[config.mk]
export PLATFORM = ihp-sg13g2
export DESIGN_NAME = systolic_edge_feeder
export DESIGN_NICKNAME = d
export VERILOG_FILES = /design/src/rtl/systolic_edge_feeder.sv
export SDC_FILE = /design/constraint.sdc
export NUM_CORES = 1
export LEC_CHECK = 0
export BUFFER_PORTS_ARGS = -buffer_cell sg13g2_buf_2
export CORE_AREA = 20 20 279 385
export CTS_CLUSTER_DIAMETER = 100
export DETAILED_ROUTE_END_ITERATION = 7
export DIE_AREA = 0 0 299 405
export PLACE_DENSITY = 0.87
export SYNTH_ARGS = -nofsm -noshare
export SYNTH_HDL_FRONTEND = slang
export SYNTH_SLANG_ARGS = --single-unit
[constraint.sdc]
create_clock -name clk -period 1.4 [get_ports clk]
set_input_delay 0.07 -clock clk [delete_from_list [all_inputs] [get_ports clk]]
set_output_delay 0.07 -clock clk [all_outputs]
set_load 0.005 [all_outputs]
[src/rtl/systolic_edge_feeder.sv]
// systolic_edge_feeder: buffers a weight tile, pushes it down the top edge, then streams skewed activations onto the left edge (macro SYSTOLIC_FEEDER_STALL_CNT_EN adds a stall counter; ports: clk/rst, start+count, weight and activation ready/valid inputs, mode/top/left edge drives, busy/done/stall status)
module systolic_edge_feeder #(
  parameter int ROWS = 4,
  parameter int COLS = 4,
  parameter int MUL_BW = 16,
  parameter int ADD_BW = 32,
  parameter int CNT_BW = 16
) (
  input  logic                     clk,
  input  logic                     rst,
  input  logic                     i_start,
  input  logic [CNT_BW-1:0]        i_num_vec,
  input  logic                     i_w_valid,
  output logic                     o_w_ready,
  input  logic [COLS*MUL_BW-1:0]   i_w_data,
  input  logic                     i_a_valid,
  output logic                     o_a_ready,
  input  logic [ROWS*MUL_BW-1:0]   i_a_data,
  output logic                     o_mode,
  output logic [COLS*ADD_BW-1:0]   o_top,
  output logic [ROWS*MUL_BW-1:0]   o_left,
  output logic                     o_busy,
  output logic                     o_done,
  output logic [31:0]              o_stall_cnt
);
  localparam int IW = $clog2(ROWS);
  localparam int CW = IW + 1;
  localparam int DW = $clog2(ROWS + COLS) + 1;
  typedef enum logic [2:0] {IDLE, WFILL, WPUSH, STREAM, DRAIN, DONE} state_t;
  state_t state;
  logic [CNT_BW-1:0] nv, vcnt;
  logic [CW-1:0] wcnt, pcnt;
  logic [DW-1:0] dcnt;
  logic [IW-1:0] pidx;
  logic [COLS*MUL_BW-1:0] wbuf [ROWS];
  logic [ROWS*MUL_BW-1:0] in_reg;
  logic accept, last, shift;
  function automatic logic [COLS*ADD_BW-1:0] widen(input logic [COLS*MUL_BW-1:0] w);
    logic [COLS*ADD_BW-1:0] r;
    r = '0;
    for (int c = 0; c < COLS; c++) r[c*ADD_BW +: ADD_BW] = ADD_BW'(w[c*MUL_BW +: MUL_BW]);
    return r;
  endfunction
  assign accept = i_a_valid && o_a_ready;
  assign last = accept && (vcnt + CNT_BW'(1) == nv);
  assign shift = (state == STREAM) || (state == DRAIN);
  // entry feeding the next push cycle; the newest entry goes out first so entry k lands in row k
  assign pidx = IW'(CW'(ROWS - 2) - pcnt);
  always_ff @(posedge clk) begin
    if (rst) begin
      state <= IDLE;
      nv <= '0;
      vcnt <= '0;
      wcnt <= '0;
      pcnt <= '0;
      dcnt <= '0;
      in_reg <= '0;
      o_mode <= 1'b0;
      o_top <= '0;
      o_busy <= 1'b0;
      o_done <= 1'b0;
      o_w_ready <= 1'b0;
      o_a_ready <= 1'b0;
      for (int k = 0; k < ROWS; k++) wbuf[k] <= '0;
    end else begin
      case (state)
        IDLE: if (i_start) begin
          state <= WFILL;
          nv <= i_num_vec;
          wcnt <= '0;
          o_w_ready <= 1'b1;
          o_busy <= 1'b1;
        end
        WFILL: if (i_w_valid) begin
          wbuf[wcnt[IW-1:0]] <= i_w_data;
          wcnt <= wcnt + CW'(1);
          if (wcnt == CW'(ROWS - 1)) begin
            state <= WPUSH;
            o_w_ready <= 1'b0;
            pcnt <= '0;
            o_top <= widen(i_w_data);
          end
        end
        WPUSH: begin
          pcnt <= pcnt + CW'(1);
          if (pcnt == CW'(ROWS - 1)) begin
            o_top <= '0;
            o_mode <= 1'b1;
            vcnt <= '0;
            dcnt <= '0;
            state <= (nv == '0) ? DRAIN : STREAM;
            o_a_ready <= (nv != '0);
          end else o_top <= widen(wbuf[pidx]);
        end
        STREAM: begin
          in_reg <= accept ? i_a_data : '0;
          if (accept) vcnt <= (&vcnt) ? vcnt : vcnt + CNT_BW'(1);
          if (last) begin
            state <= DRAIN;
            o_a_ready <= 1'b0;
          end
        end
        DRAIN: begin
          in_reg <= '0;
          dcnt <= dcnt + DW'(1);
          if (dcnt == DW'(ROWS + COLS - 2)) begin
            state <= DONE;
            o_done <= 1'b1;
          end
        end
        DONE: begin
          state <= IDLE;
          o_done <= 1'b0;
          o_mode <= 1'b0;
          o_busy <= 1'b0;
        end
        default: state <= IDLE;
      endcase
    end
  end
  assign o_left[0 +: MUL_BW] = in_reg[0 +: MUL_BW];
  for (genvar r = 1; r < ROWS; r++) begin : g_lane
    logic [MUL_BW-1:0] sr [r];
    always_ff @(posedge clk) begin
      if (rst) begin
        for (int k = 0; k < r; k++) sr[k] <= '0;
      end else if (shift) begin
        sr[0] <= in_reg[r*MUL_BW +: MUL_BW];
        for (int k = 1; k < r; k++) sr[k] <= sr[k-1];
      end
    end
    assign o_left[r*MUL_BW +: MUL_BW] = sr[r-1];
  end
`ifdef SYSTOLIC_FEEDER_STALL_CNT_EN
  logic [31:0] stall;
  always_ff @(posedge clk) begin
    if (rst || (state == IDLE && i_start)) stall <= '0;
    else if (state == STREAM && o_a_ready && !i_a_valid && !(&stall)) stall <= stall + 32'd1;
  end
  assign o_stall_cnt = stall;
`else
  assign o_stall_cnt = '0;
`endif
endmodule

[ihp-sg13g2_excerpts/config.mk]
# Some lines of ihp-sg13g2/config.mk
# A value set with ?= is a default, which the design's own settings replace.
export DONT_USE_CELLS += \
sg13g2_lgcp_1 \
sg13g2_sighold \
sg13g2_slgcp_1 \
sg13g2_dfrbp_2
export CORE_MARGIN ?= 17.5
export PLACE_DENSITY ?= 0.65
export MIN_ROUTING_LAYER    ?= Metal2
export MAX_ROUTING_LAYER    ?= Metal5
[ihp-sg13g2_excerpts/tech.lef]
# Some lines of ihp-sg13g2/lef/sg13g2_tech.lef
LAYER Metal2
  TYPE ROUTING ;
  DIRECTION VERTICAL ;
  PITCH 0.48 ;
  WIDTH 0.20 ;
END Metal2
LAYER Metal3
  TYPE ROUTING ;
  DIRECTION HORIZONTAL ;
  PITCH 0.42 ;
  WIDTH 0.20 ;
END Metal3
LAYER Metal4
  TYPE ROUTING ;
  DIRECTION VERTICAL ;
  PITCH 0.48 ;
  WIDTH 0.20 ;
END Metal4
LAYER Metal5
  TYPE ROUTING ;
  DIRECTION HORIZONTAL ;
  PITCH 0.42 ;
  WIDTH 0.20 ;
END Metal5
# Some lines of ihp-sg13g2/lef/sg13g2_stdcell.lef
SITE CoreSite
  CLASS CORE ;
  SIZE 0.48 BY 3.78 ;
END CoreSite
[ihp-sg13g2_excerpts/setRC.tcl]
# Some lines of ihp-sg13g2/setRC.tcl
# Resistance in kohm and capacitance in pF, per um of wire. Final timing uses extracted values instead.
set_layer_rc -layer Metal2 -resistance 2.53519E-03 -capacitance 1.69121E-04
set_layer_rc -layer Metal3 -resistance 1.54329E-03 -capacitance 1.82832E-04
set_layer_rc -layer Metal4 -resistance 6.31424E-04 -capacitance 1.66454E-04
set_layer_rc -layer Metal5 -resistance 6.84051E-04 -capacitance 8.57431E-05
set_wire_rc -signal -resistance 2.07259E-03 -capacitance 1.73072E-04
set_wire_rc -clock -resistance 2.48603E-03 -capacitance 1.44812E-04
[ihp-sg13g2_excerpts/cells.lib]
/* Excerpt of the cell library that the flow read, with its values unchanged. It holds, for a
   selection of cell families, the type with the most instances after synthesis (run 1). Some cells
   of the worst setup path after synthesis (run 1) are included. Some of that path's arcs have their
   delay table, with only the index points near the path's slews and loads. Everything else is left
   out. */
/* ihp-sg13g2/lib/sg13g2_stdcell_typ_1p20V_25C.lib */
library (sg13g2_stdcell_typ_1p20V_25C) {
  delay_model : table_lookup;
  capacitive_load_unit (1,pf);
  leakage_power_unit : "1pW";
  time_unit : "1ns";
  voltage_unit : "1V";
  input_threshold_pct_fall : 50;
  input_threshold_pct_rise : 50;
  nom_temperature : 25;
  nom_voltage : 1.2;
  output_threshold_pct_fall : 50;
  output_threshold_pct_rise : 50;
  slew_lower_threshold_pct_fall : 20;
  slew_lower_threshold_pct_rise : 20;
  slew_upper_threshold_pct_fall : 80;
  slew_upper_threshold_pct_rise : 80;
  operating_conditions (sg13g2_stdcell_typ_1p20V_25C) {
    process : 1;
    temperature : 25;
    voltage : 1.2;
  }
  lu_table_template (TIMING_DELAY_7x7ds1) {
    variable_1 : input_net_transition;
    variable_2 : total_output_net_capacitance;
  }
  cell (sg13g2_a21oi_1) {
    area : 9.072;
    cell_leakage_power : 114.477;
    pin (Y) {
      direction : "output";
      function : "!((A1*A2)+B1)";
    }
    pin (A1) {
      direction : "input";
      capacitance : 0.00301392;
    }
    pin (A2) {
      direction : "input";
      capacitance : 0.00304949;
    }
    pin (B1) {
      direction : "input";
      capacitance : 0.00287829;
    }
  }
  cell (sg13g2_buf_1) {
    area : 7.2576;
    cell_leakage_power : 110.317;
    pin (X) {
      direction : "output";
      function : "A";
    }
    pin (A) {
      direction : "input";
      capacitance : 0.00226339;
    }
  }
  cell (sg13g2_buf_2) {
    area : 9.072;
    pin (X) {
      direction : "output";
      function : "A";
      timing () {
        related_pin : "A";
        timing_sense : positive_unate;
        timing_type : combinational;
        cell_fall (TIMING_DELAY_7x7ds1) {
          index_1 ("0.0186, 0.0966");
          index_2 ("0.001, 0.0468");
          values ( \
            "0.0610477, 0.122568", \
            "0.0973287, 0.160149" \
          );
        }
      }
    }
    pin (A) {
      direction : "input";
      capacitance : 0.00261926;
    }
  }
  cell (sg13g2_dfrbpq_1) {
    area : 48.9888;
    cell_leakage_power : 510.516;
    pin (Q) {
      direction : "output";
      function : "IQ";
      timing () {
        related_pin : "CLK";
        timing_sense : non_unate;
        timing_type : rising_edge;
        cell_rise (TIMING_DELAY_7x7ds1) {
          index_1 ("0.0186, 0.0966");
          index_2 ("0.001, 0.0234");
          values ( \
            "0.156312, 0.221556", \
            "0.193883, 0.259702" \
          );
        }
      }
    }
    pin (CLK) {
      direction : "input";
      capacitance : 0.00276968;
    }
    pin (D) {
      direction : "input";
      capacitance : 0.00141962;
    }
    pin (RESET_B) {
      direction : "input";
      capacitance : 0.00508666;
    }
    ff (IQ,IQN) {
      clear : "RESET_B'";
      clocked_on : "CLK";
      next_state : "D";
    }
  }
  cell (sg13g2_inv_1) {
    area : 5.4432;
    cell_leakage_power : 63.0032;
    pin (Y) {
      direction : "output";
      function : "!(A)";
    }
    pin (A) {
      direction : "input";
      capacitance : 0.00286745;
    }
  }
  cell (sg13g2_nand2_1) {
    area : 7.2576;
    cell_leakage_power : 81.2456;
    pin (Y) {
      direction : "output";
      function : "!(A*B)";
    }
    pin (A) {
      direction : "input";
      capacitance : 0.00288593;
    }
    pin (B) {
      direction : "input";
      capacitance : 0.00297812;
    }
  }
  cell (sg13g2_nor4_1) {
    area : 10.8864;
    pin (Y) {
      direction : "output";
      function : "!(A+B+C+D)";
      timing () {
        related_pin : "B";
        timing_sense : negative_unate;
        timing_type : combinational;
        cell_rise (TIMING_DELAY_7x7ds1) {
          index_1 ("0.0186, 0.0966");
          index_2 ("0.001, 0.0234, 0.039");
          values ( \
            "0.110973, 0.377816, 0.561058", \
            "0.136035, 0.404107, 0.587948" \
          );
        }
      }
    }
    pin (A) {
      direction : "input";
      capacitance : 0.00298675;
    }
    pin (B) {
      direction : "input";
      capacitance : 0.003003;
    }
    pin (C) {
      direction : "input";
      capacitance : 0.00297233;
    }
    pin (D) {
      direction : "input";
      capacitance : 0.00283259;
    }
  }
  cell (sg13g2_xnor2_1) {
    area : 14.5152;
    pin (Y) {
      direction : "output";
      function : "!(A^B)";
      timing () {
        related_pin : "A";
        timing_sense : non_unate;
        timing_type : combinational;
        cell_fall (TIMING_DELAY_7x7ds1) {
          index_1 ("0.174, 0.3294");
          index_2 ("0.001, 0.0234");
          values ( \
            "0.0959418, 0.212407", \
            "0.121883, 0.265173" \
          );
        }
      }
    }
    pin (A) {
      direction : "input";
      capacitance : 0.00562179;
    }
    pin (B) {
      direction : "input";
      capacitance : 0.00508831;
    }
  }
}
After elaboration in Yosys (flattened, before gate mapping):

Memories as Yosys holds them, arrays and structs flattened.
Cells that the tools add are included.

* register bits after elaboration: 242
* output and inout port bits: 229
* input bits: 149
* memories: 4
* bits in writable memories: 352
* logic and storage cells: 129

* bitwise gates (word level): 5
* equality and inequality tests: 17
* $add $sub $neg: 5
* multiplexer cells: 57
* reduce and logical (&&, ||, !) cells: 28

Memories
* wbuf: depth 4, width 64, rd ports 1, clocked after memory_dff 0, write ports 4, line 35 `logic [COLS*MUL_BW-1:0] wbuf [ROWS];`
* g_lane[3].sr: depth 3, width 16, rd ports 3, clocked after memory_dff 0, write ports 3, line 123 `logic [MUL_BW-1:0] sr [r];`
* g_lane[2].sr: depth 2, width 16, rd ports 2, clocked after memory_dff 0, write ports 2, line 123
* g_lane[1].sr: depth 1, width 16, rd ports 1, clocked after memory_dff 0, write ports 1, line 123

Operators with widths (number)
* two-way mux 128 bit: 2
* case mux 128 bit (2 select lines): 1
* two-way mux 16 bit: 9
* two-way mux 64 bit: 2
* case mux 64 bit (2 select lines): 1
* two-way mux 112 bit: 1
* OR reduction 64 bit: 1
* two-way mux 3 bit: 11
* case mux 16 bit (2 select lines): 1
* two-way mux 1 bit: 18
* adder 16 x 1 -> 16 bit (second input constant): 1
* == test 16 bit: 1
* logical NOT 16 bit: 1
* AND reduction 16 bit: 1
* nonzero test 16 bit: 1
* nonzero test 2 bit: 8
* OR reduction 16 bit: 1
* case mux 3 bit (5 select lines): 1
* inequality test 2 bit (second input constant): 7
* == test 3 x 2 -> 1 bit (second input constant): 4
* case mux 3 bit (2 select lines): 2
* case mux 1 bit (2 select lines): 5
* AND reduction 2 bit: 5
* AND reduction 3 bit: 3
* 16 further kinds: 24

Longest topological paths before layout:

Gate-level depths: netlist (run 1).

* word-level depth: 7
* depth in mapped cells: 12
* mapped depth without buffers: 7

Worst setup path before layout (run 1):

No wires, ideal clock.

* path kind: register to register
* from: register vcnt[0]
* to: register state[0]
* setup time: 119 ps
* clock period less this slack: 1539 ps
* slack: -139 ps
* arrival: 1420 ps
* required time: 1281 ps
* cell stages (with the launch flop): 10
* cells stage by stage: dfrbpq_1 -> buf_4 -> nand3_1 -> buf_2 -> nor4_1 -> xnor2_1 -> or4_1 -> nor4_1 -> a22oi_1 -> or2_1

* longest elaborated chain between the ends: 5

Ends and longest elaborated chain
* start: declaration: line 31 `logic [CNT_BW-1:0] nv, vcnt;`
* start signal: assignment: line 97 `if (accept) vcnt <= (&vcnt) ? vcnt : vcnt + CNT_BW'(1);`
* adder 16 x 1 -> 16 bit: line 45 `assign last = accept && (vcnt + CNT_BW'(1) == nv);`
* == test 16 bit: line 45
* logical AND 1 bit: line 45
* inequality test 2 bit (no line)
* AND reduction 6 bit (no line)
* end signal: assignment: line 91 `state <= (nv == '0) ? DRAIN : STREAM;`
* end: declaration: line 30 `state_t state;`

Every way passes these cells.
A chain may end at the register's enable or synchronous reset.

Worst setup path in the final report (run 1):

* from: register vcnt[1]
* to: register state[0]

Same word-level chain as after synthesis.

The excerpt's cells in the synthesized netlist (run 1):

Instances and area
* nand2_1: number 633, area 4594.1 um^2
* dfrbpq_1: number 530, area 25964.1 um^2
* a21oi_1: number 424, area 3846.5 um^2
* buf_1: number 379, area 2750.6 um^2
* inv_1: number 234, area 1273.7 um^2
* buf_2: number 65, area 589.7 um^2
* nor4_1: number 12, area 130.6 um^2
* xnor2_1: number 10, area 145.2 um^2
* types not in the excerpt (29): number 633, area 7083.8 um^2
* total: number 2920, area 46378.2 um^2

Worst setup path after synthesis (run 1), arc by arc:

No wires, ideal clock.

* path kind: register to register
* launch clock arrival: 0.0000 ns

Arc by arc
* dfrbpq_1: arc CLK -> Q, edges rise -> rise, input transition 0.0000 ns, load capacitance 0.0068 pF, cell delay 0.1641 ns, arrival at the output 0.1641 ns
* buf_4: arc A -> X, edges rise -> rise, input transition 0.0393 ns, load capacitance 0.0322 pF, cell delay 0.1075 ns, arrival at the output 0.2716 ns
* nand3_1: arc A -> Y, edges rise -> fall, input transition 0.0494 ns, load capacitance 0.0026 pF, cell delay 0.0639 ns, arrival at the output 0.3355 ns
* buf_2: arc A -> X, edges fall -> fall, input transition 0.0518 ns, load capacitance 0.0143 pF, cell delay 0.0945 ns, arrival at the output 0.4301 ns
* nor4_1: arc C -> Y, edges fall -> rise, input transition 0.0360 ns, load capacitance 0.0123 pF, cell delay 0.2376 ns, arrival at the output 0.6676 ns
* xnor2_1: arc A -> Y, edges rise -> fall, input transition 0.2639 ns, load capacitance 0.0024 pF, cell delay 0.1193 ns, arrival at the output 0.7869 ns
* or4_1: arc C -> X, edges fall -> fall, input transition 0.0609 ns, load capacitance 0.0030 pF, cell delay 0.1880 ns, arrival at the output 0.9749 ns
* nor4_1: arc B -> Y, edges fall -> rise, input transition 0.0422 ns, load capacitance 0.0093 pF, cell delay 0.2181 ns, arrival at the output 1.1930 ns
* a22oi_1: arc A2 -> Y, edges rise -> fall, input transition 0.2166 ns, load capacitance 0.0025 pF, cell delay 0.1151 ns, arrival at the output 1.3081 ns
* or2_1: arc A -> X, edges fall -> fall, input transition 0.0654 ns, load capacitance 0.0014 pF, cell delay 0.1116 ns, arrival at the output 1.4197 ns

* arrival: 1.4197 ns
* required time: 1.2808 ns
* slack: -0.1388 ns

==> qor.csv, run 1 <==
metric,value,unit
rsz0062_at_grt,true,
final_area,62800,µm²
start_kind,register,
violations,"max-fanout violations, negative setup slack",
period_needed,1.51,ns
crit_type,register to register,
crit_path_max_incr_delay,0.20,ns
cts_tree,built,
fin_crit_sh,108,%
worst_slew_pin_slew,0.320,ns
syn_inst,2920,
synth_top_flop_cell,dfrbpq_1,
dr.pass1.iters,5,
route.metal4.wl,19200,µm
crit_fanout,4,
synth_seq_cells,530,
place_ws,-0.130,ns
cp_data_required_time,1.61,ns
place_hpwl,80500,µm
power.share.combinational,12.3,%
detail-route-antenna-nets,0,
design.core.area,92900,µm²
clock_power_share,35.6,%
drive_gt1_share,18.4,%
slew_headroom,87.2,%
skew,0.0117,ns
rows,95,
cp_slowest_cell,dfrbpq_2,
gp_congestion,0.589,
regMostFlops,wbuf,
synth_top_cell_by_area,dfrbpq_1,
power_leakage,2440,nW
highest_layer,Metal5,
clockBufferDepth,3,
taps,0,
drt_iter0_drc,2660,
yosysWarnings,1,
pwr-share-seq,52.1,%
die_w,299,µm
wl_per_cell,33.5,µm
grt_max_degree,17,
diodes,0,
clk_latency,0.33,ns
setup_viol_count_final,28,
vias,26100,
initial_core_util,49.9,%
path_clk_slew,0.03,ns
critPathCaptureType,register,
synth.avg_cell_area,15.9,µm²
wirelength,137000,µm
fmax,661,MHz
p_int,34.2,mW
seq_area_frac_synth,56.0,%
hold_path_class,primary input to register,
ys_types,37,
crit_chain,nand3_1 -> buf_2 -> nor4_2 -> buf_1 -> xnor2_1 -> or4_1 -> nor4_2 -> buf_2 -> a22oi_1 -> or2_1,
vias_per_cell,6.38,
synth_area,46400,µm²
drv_fanout,1,
grt_overflow,0,
layout_common_cells,"nand2_1, tiehi, dfrbpq_1",
power_switching,8.70,mW
layout.nets,4227,
critPathTopFamily,simple AND/OR/NAND/NOR gates,
layout_setup_ws,-0.113,ns
grt_usage,13.3,%
dpl_cell_area,53900,µm²
clock-sinks,530,
largest_reg_flops,256,
portBuffers,281,
layout_commonest_cell,nand2_1,
die_area,121000,µm²
synth.area.top_cells,"dfrbpq_1, nand2_1, a21oi_1",
crit_arrival,1.72,ns
maxCapViolations,0,
die_height,405,µm
wl_metal3,50800,µm
worst-path-buf-inv,3,
first_global_vias,24100,
synth_top_area_share,56.0,%
register_area,26000,µm²
reg.largest.list,"wbuf (256), g_lane.sr (96)",
drt-metal2-wl,66800,µm
fin_setup_tns,-1.88,ns
switching_share,20.3,%
numCtsBuffers,84,
filler_cell_count,3824,
status,finished with violations,
finalMaxSlewViolations,0,
antenna_found_initial,0,
cts_root_buf,buf_16,
area_growth,35.4,%
grt_pass1_wl,187000,µm
drc_errors,0,
power,42.9,mW
timing.final.hold_violations,0,
irDropWorstVdd,26.4,mV
power_density,683,nW/µm²
multi_input_area,16000,µm²
io_pins,378,
cts-htree-levels,4,
[per-layer routing]
layer | vias up | track usage (%)
Metal1 | 11600 | -
Metal2 | 12200 | 35.5
Metal3 | 2212 | 17.7
Metal4 | 61 | 2.12
Metal5 | - | 0
[area by class of cell]
cell class | instances | area share, %
clock buffer | 98 | 7.08
clock inverter | 1 | 0.00867
inverter | 234 | 2.05
multi-input combinational | 1695 | 25.5
sequential | 530 | 41.4
tie | 626 | 7.24
timing repair buffer | 907 | 16.7
[cells in the mapped netlist, types with 3 or more instances]
cell / n
buf_8: 7
a21oi_1: 424
a21oi_2: 7
inv_1: 234
o21ai_1: 154
buf_2: 65
xor2_1: 8
nand4_1: 11
nand3b_1: 9
nand2b_1: 10
nor3_1: 10
and3_1: 4
dfrbpq_1: 530
and2_1: 18
or2_1: 5
a22oi_1: 231
buf_1: 379
nor4_1: 12
nand3_1: 13
nand2_1: 633
buf_4: 8
nor3_2: 3
a221oi_1: 6
xnor2_1: 10
mux2_1: 67
nor2_1: 40
nor2b_1: 9
[cell families after synthesis]
logic type,Yosys count,synth area share [%]
xor+xnor,18,0.563
simple gates,787,13.1
flops,530,56.0
buf+inv,693,10.6
other cells,2,0.0313
mux,67,2.62
compound gates,823,17.1
[what timing repair did]
item / CTS / global route
endpoints found under the hold margin: 388 / 0
pin swaps: 37 / 54
gates resized for setup: 59 / 242
setup endpoints to repair: 136 / 414
hold buffers: 144 / 0
setup buffers: 33 / 39
[worst register-to-register path: stages, from the launching register on]
cell      delay [ns]
dfrbpq_2        0.20
nand3_1         0.09
buf_2           0.11
nor4_2          0.14
buf_1           0.12
xnor2_1         0.10
or4_1           0.18
nor4_2          0.14
buf_2           0.13
a22oi_1         0.07
or2_1           0.11
[metrics by stage]
stage / cells / hold WS, ns / util (%)
3_5_place_dp: 3783 / 0.246 / 58.0
3_3_place_gp: 3782 / 0.243 / 58.0
5_1_grt: 4091 / 0.0270 / 67.6
4_1_cts: 4057 / 0.00775 / 65.8
2_1_floorplan: 3544 / 0.176 / -
6_report: 4091 / 0.0741 / 67.6
[final timing paths]
check	startpoint	endpoint	slack, ns	depth (start not counted)
max reg2reg	vcnt[1]	state[0]	-0.11	10
min reg2reg	o_top[14]	o_top[14]	0.28	2
min	rst	nv[14]	0.07	3
max	vcnt[1]	state[0]	-0.11	10
[power by group through the flow]
stage	Sequential (mW)	Clock, mW	Combinational (mW)
6_report	22.3	15.3	5.27
5_1_grt	22.4	15.8	5.73
4_1_cts	22.3	15.1	4.68
3_5_place_dp	22.4	0	4.33
3_3_place_gp	22.4	0	4.22
2_1_floorplan	22.3	0	2.47
(Power assumes the default switching activity.)
==> run 2: changes to the inputs <==
ABC_AREA = 1   (was default)
CORE_AREA = 20 20 272 375   (was 20 20 279 385)
DIE_AREA = 0 0 292 395   (was 0 0 299 405)
PLACE_DENSITY = 0.88   (was 0.87)
==> run 2 against run 1 <==
  * Critical path type unchanged
  * Power up 8.4%
  * Largest power group unchanged
  * Global-route usage fell by 0.15 points
  * The flow still finishes with violations (max-fanout violations, negative setup slack)
  * Clock-buffer cell count unchanged
  * Largest cell class unchanged
  * Clock skew shrank 0.0050 ns
  * Highest routed layer unchanged
  * Synthesized cell count is 7.3% lower
  * Flip-flop and latch count unchanged
==> qor.csv, run 2 <==
metric,value,unit,change
cts_root_buf,buf_16,,unchanged
taps,0,,unchanged
rows,93,,was 95
filler_cell_count,3179,,was 3824
power_density,737,nW/µm²,was 683 nW/µm²
portBuffers,281,,unchanged
fmax,486,MHz,was 661 MHz
hold_ws,0.175,ns,was 0.0741 ns
synth_top_flop_cell,dfrbpq_1,,unchanged
hold_path_class,primary input to register,,unchanged
grt_pass1_wl,176000,µm,was 187000 µm
route.metal4.wl,20100,µm,was 19200 µm
multi_input_area,14400,µm²,was 16000 µm²
yosysWarnings,1,,unchanged
synth_seq_cells,530,,unchanged
start_kind,register,,unchanged
drt-metal2-wl,67400,µm,was 66800 µm
synth.area.top_cells,"dfrbpq_1, o21ai_1, nand2_1",,"was dfrbpq_1, nand2_1, a21oi_1"
clk_latency,0.33,ns,about the same
io_pins,378,,unchanged
clockBufferDepth,3,,unchanged
drv_fanout,1,,unchanged
maxCapViolations,0,,unchanged
setup_viol_count_final,162,,was 28
grt_max_degree,17,,unchanged
diodes,0,,unchanged
crit_fanout,5,,was 4
die_height,395,µm,was 405 µm
path_clk_slew,0.03,ns,about the same
register_area,26000,µm²,about the same
die_w,292,µm,was 299 µm
clock-sinks,530,,unchanged
syn_inst,2706,,was 2920
synth_common_cells,"o21ai_1, dfrbpq_1, nand2_1",,"was nand2_1, dfrbpq_1, a21oi_1"
cts_tree,built,,unchanged
crit_type,register to register,,unchanged
synth_top_area_share,59.1,%,was 56.0%
gp_congestion,0.585,,was 0.589
drive_gt1_share,19.3,%,was 18.4%
grt_overflow,0,,unchanged
cts-htree-levels,4,,unchanged
crit_arrival,2.27,ns,was 1.72 ns
power,46.5,mW,was 42.9 mW
regMostFlops,wbuf,,unchanged
vias_per_cell,6.52,,was 6.38
timing.final.hold_violations,0,,unchanged
layout.nets,4149,,was 4227
irDropWorstVdd,17.4,mV,was 26.4 mV
slew_headroom,86.8,%,was 87.2%
layout_commonest_cell,o21ai_1,,was nand2_1
synth_area,43900,µm²,was 46400 µm²
power_leakage,2240,nW,was 2440 nW
numCtsBuffers,84,,unchanged
reg.largest.list,"wbuf (256), g_lane.sr (96)",,unchanged
die_area,115000,µm²,was 121000 µm²
cp_data_required_time,1.61,ns,about the same
drt_iter0_drc,2970,,was 2660
first_global_vias,23200,,was 24100
vias,26200,,was 26100
worst_slew_pin_slew,0.330,ns,was 0.320 ns
initial_core_util,49.7,%,was 49.9%
critPathCaptureType,register,,unchanged
synth.avg_cell_area,16.2,µm²,was 15.9 µm²
design.core.area,88400,µm²,was 92900 µm²
antenna_found_initial,0,,unchanged
area_growth,43.7,%,was 35.4%
period_needed,2.06,ns,was 1.51 ns
dr.pass1.iters,5,,unchanged
grt_usage,13.2,%,was 13.3%
synth_top_cell_by_area,dfrbpq_1,,unchanged
detail-route-antenna-nets,0,,unchanged
largest_reg_flops,256,,unchanged
ys_types,32,,was 37
place_hpwl,75900,µm,was 80500 µm
wl_per_cell,34.9,µm,was 33.5 µm
wirelength,140000,µm,was 137000 µm
finalMaxSlewViolations,0,,unchanged
seq_area_frac_synth,59.1,%,was 56.0%
drc_errors,0,,unchanged
fin_crit_sh,147,%,was 108%
violations,"max-fanout violations, negative setup slack",,unchanged
wl_metal3,52400,µm,was 50800 µm
rsz0062_at_grt,true,,unchanged
layout_setup_ws,-0.656,ns,was -0.113 ns
rrSetupSlack,-0.66,ns,was -0.11 ns
status,finished with violations,,unchanged
skew,0.00666,ns,was 0.0117 ns
layout_common_cells,"o21ai_1, tiehi, dfrbpq_1",,"was nand2_1, tiehi, dfrbpq_1"
place_ws,-0.477,ns,was -0.130 ns
yosysMostFrequentCell,o21ai_1,,was nand2_1
==> run 2: power breakdown <==
part           switching [mW]  internal (mW)  total [mW]
Clock                    5.13           10.1        15.2
Combinational            4.71           3.55        8.26
Sequential              0.608           22.4        23.0
==> run 2: final cells by class <==
cell class,instances,area share [%]
clock buffer,98,7.01
clock inverter,2,0.0201
sequential,530,41.1
inverter,227,2.06
timing repair buffer,929,19.7
tie,626,7.20
multi-input combinational,1602,22.9
==> run 2: critical path, cell delays in order (launching register included) <==
cell	delay, ns
dfrbpq_1	0.19
nand3_1	0.15
nor3_2	0.12
buf_1	0.12
nand3_1	0.16
nor2_2	0.09
nand2_2	0.07
xnor2_1	0.13
xnor2_1	0.17
nand2_2	0.08
nor2_2	0.05
nand3_1	0.08
nor2b_1	0.11
nand3_1	0.11
nand2_2	0.09
buf_1	0.08
nand3_1	0.06
nand2_1	0.07
nor2b_2	0.04
==> run 2: per-layer routing <==
layer   track usage, %  part of all wire, %
Metal2            34.9                   48
Metal5          0.0655                 0.18
Metal3            18.1                   37
Metal4            1.69                   14
==> run 2: cell families (layout without fill, tap and decap cells) <==
logic type	Yosys count	in the layout	synth area share [%]
buf+inv	572	1256	8.93
other cells	2	626	0.0331
xor+xnor	15	15	0.496
compound gates	859	859	18.7
flops	530	530	59.1
simple gates	728	728	12.7
==> run 2: repair_timing <==
action                                 in CTS  in global routing
gates resized for setup                    35                328
setup endpoints to repair                 428                455
setup buffers                              21                 55
pin swaps                                   5                 78
endpoints found under the hold margin     385                  0
hold buffers                              145                  0
==> run 2: final timing paths <==
path | start | end | cells past startpoint
hold reg to reg | g_lane[3].sr[0][42] | g_lane[3].sr[0][42] | 2
setup reg to reg | vcnt[2] | state[2] | 18
hold / removal | i_w_valid | wcnt[0] | 6
setup / recovery | vcnt[2] | state[2] | 18
==> run 2: metrics by stage <==
step           cells  area [µm²]  util (%)  TNS, ns
5_1_grt         4014       63100      71.4   -37.52
4_1_cts         3968       60000      67.9    -8.26
6_report        4014       63100      71.4   -14.50
3_3_place_gp    3699       52900      59.8   -27.14
3_5_place_dp    3703       52900      59.9   -46.78
2_1_floorplan   3330       48500         -   -31.88
==> run 3: changes to the inputs <==
PLACE_DENSITY = 0.76   (was 0.88)
==> run 3 against run 2 <==
  * The run still ends with max-fanout violations, negative setup slack unresolved
  * Non-clock buffer count decreased by 47
  * Die area unchanged
  * Flip-flop and latch count unchanged
  * Global-route usage down 1.8 points
  * Sequential power about the same
  * Via count decreased by 15%
  * Combinational power fell by 9.6%
  * Cell area down 1.6%
  * Sequential share of layout area increased by 0.65 points
  * Clock power about the same
  * Critical path type unchanged
  * Largest cell class unchanged
==> qor.csv, run 3 (synthesis results as in run 2) <==
metric,value,unit,change
initial_core_util,49.7,%,unchanged
vias_per_cell,5.59,,was 6.52
finalMaxSlewViolations,0,,unchanged
first_global_vias,21600,,was 23200
crit_type,register to register,,unchanged
setup_viol_count_final,29,,was 162
wirelength,106000,µm,was 140000 µm
power,45.3,mW,was 46.5 mW
violations,"max-fanout violations, negative setup slack",,unchanged
hold_ws,0.0410,ns,was 0.175 ns
fin_setup_tns,-8.59,ns,was -14.50 ns
clockBufferDepth,3,,unchanged
skew,0.00887,ns,was 0.00666 ns
period_needed,1.91,ns,was 2.06 ns
grt_pass1_wl,154000,µm,was 176000 µm
gp_congestion,0.584,,was 0.585
grt_usage,11.3,%,was 13.2%
grt_overflow,0,,unchanged
layout.nets,4102,,was 4149
rows,93,,unchanged
die_area,115000,µm²,unchanged
drv_fanout,1,,unchanged
diodes,0,,unchanged
utilization,70.3,%,was 71.4%
fin_crit_sh,136,%,was 147%
wl_per_cell,26.8,µm,was 34.9 µm
crit_fanout,5,,unchanged
largest_reg_flops,256,,unchanged
drc_errors,0,,unchanged
die_w,292,µm,unchanged
worst_slew_pin_slew,0.352,ns,was 0.330 ns
vias,22200,,was 26200
regMostFlops,wbuf,,unchanged
p_int,35.9,mW,was 36.0 mW
hold_path_class,primary input to register,,unchanged
slew_headroom,85.9,%,was 86.8%
cp_data_required_time,1.60,ns,was 1.61 ns
design.core.area,88400,µm²,unchanged
dr.pass1.iters,4,,was 5
rr_startpoint,vcnt[0],,was vcnt[2]
antenna_found_initial,0,,unchanged
layout_commonest_cell,o21ai_1,,unchanged
pwr-share-seq,50.6,%,was 49.5%
power_density,729,nW/µm²,was 737 nW/µm²
drive_gt1_share,19.7,%,was 19.3%
taps,0,,unchanged
maxCapViolations,0,,unchanged
crit_arrival,2.11,ns,was 2.27 ns
start_kind,register,,unchanged
area_growth,41.5,%,was 43.7%
layout_setup_ws,-0.508,ns,was -0.656 ns
rsz0062_at_grt,true,,unchanged
timing.final.hold_violations,0,,unchanged
gr-usage-metal4,0.258,%,was 1.69%
grt-busiest-layer,Metal2,,unchanged
critPathCaptureType,register,,unchanged
numCtsBuffers,84,,unchanged
filler_cell_count,3782,,was 3179
cts-htree-levels,4,,unchanged
fmax,524,MHz,was 486 MHz
place_hpwl,75200,µm,was 75900 µm
power.share.combinational,16.5,%,was 17.8%
irDropWorstVdd,16.0,mV,was 17.4 mV
cts_root_buf,buf_16,,unchanged
clock-sinks,530,,unchanged
clk_latency,0.33,ns,about the same
metal2_usage,29.9,%,was 34.9%
status,finished with violations,,unchanged
hp-start,i_w_data[2],,was i_w_valid
switching_share,20.7,%,was 22.5%
io_pins,378,,unchanged
cts_tree,built,,unchanged
detail-route-antenna-nets,0,,unchanged
clock_power_share,33.0,%,was 32.8%
reg.largest.list,"wbuf (256), g_lane.sr (96)",,unchanged
power_switching,9.39,mW,was 10.5 mW
use_metal3,16.7,%,was 18.1%
portBuffers,281,,unchanged
startpoint,vcnt[0],,was vcnt[2]
grt_max_degree,17,,unchanged
drt_iter0_drc,1442,,was 2970
layout_common_cells,"o21ai_1, tiehi, dfrbpq_1",,unchanged
power_leakage,2170,nW,was 2240 nW
path_clk_slew,0.02,ns,was 0.03 ns
die_height,395,µm,unchanged
==> run 3: cell types whose count changed in the layout (fill, tap and decap cells not counted), moves of 3 or more <==
cell     change
nand2_1     -38
nand2_2     +38
buf_1       -35
buf_4       +21
buf_16      -15
buf_8       -14
nor2_1       +9
nor2_2       -9
a21oi_1      +7
a21oi_2      -7
buf_2        -3
inv_2        -3
inv_4        +3
==> run 3: worst max-delay path: stages, from the launching register on <==
cell and delay, ns:
dfrbpq_2 0.20, nand3_1 0.10, nor3_2 0.12, nand4_1 0.18, nor3_2 0.12, nand3_1 0.15, nor3_2 0.14, nand3_1 0.17
nand2_2 0.08, nand2_2 0.07, nand2_2 0.03, nand3_1 0.10, nand2_2 0.09, nand2_2 0.08, nand2_1 0.05, nor2b_2 0.10
==> run 3: through the flow <==
step                cell area [µm²]  instances  setup slack (ns)
global placement              53000       3689            -0.399
global route                  62100       3965            -0.690
CTS                           60000       3941            -0.446
floorplan                     48500       3330            -0.443
detailed placement            53000       3689            -0.463
finish                        62100       3965            -0.508
==> run 3: area by class of cell <==
class | instances | area (µm²) | share of cell area [%]
multi-input cells | 1602 | 14500 | 23.3
clock buffers | 98 | 4450 | 7.15
tie cells | 626 | 4540 | 7.31
repair buffers | 882 | 11400 | 18.3
flip-flops and latches | 530 | 26000 | 41.8
inverters | 227 | 1280 | 2.06
==> run 3: final timing paths <==
kind                    endpoint  slack [ns]  cells after the start
max                     state[2]       -0.51                     15
min                     o_top[2]        0.04                      3
max reg2reg             state[2]       -0.51                     15
min reg2reg  g_lane[3].sr[0][42]        0.28                      2
==> run 3: metal layers <==
layer	up-vias	wire length, µm	part of all wire (%)
Metal3	786	43500	41
Metal2	10200	58100	55
Metal4	19	4540	4.3
Metal1	11200	-	-
Metal5	-	99	0.093
==> run 3: repair_timing <==
| action | 4_1_cts | 5_1_grt |
|---|---|---|
| setup buffers | 10 | 27 |
| endpoints found under the hold margin | 381 | 0 |
| setup endpoints to repair | 287 | 493 |
| hold buffers | 144 | 0 |
| cloned | 0 | 0 |
| pin swaps | 2 | 55 |
| resized for setup | 23 | 271 |
==> run 3: power by group through the flow <==
stage | logic (mW) | clock network, mW | registers [mW]
2_1_floorplan | 3.25 | 0 | 22.9
3_3_place_gp | 6.12 | 0 | 23.0
3_5_place_dp | 6.22 | 0 | 23.0
4_1_cts | 6.65 | 15.0 | 22.9
5_1_grt | 8.14 | 15.5 | 23.0
6_report | 7.47 | 14.9 | 22.9
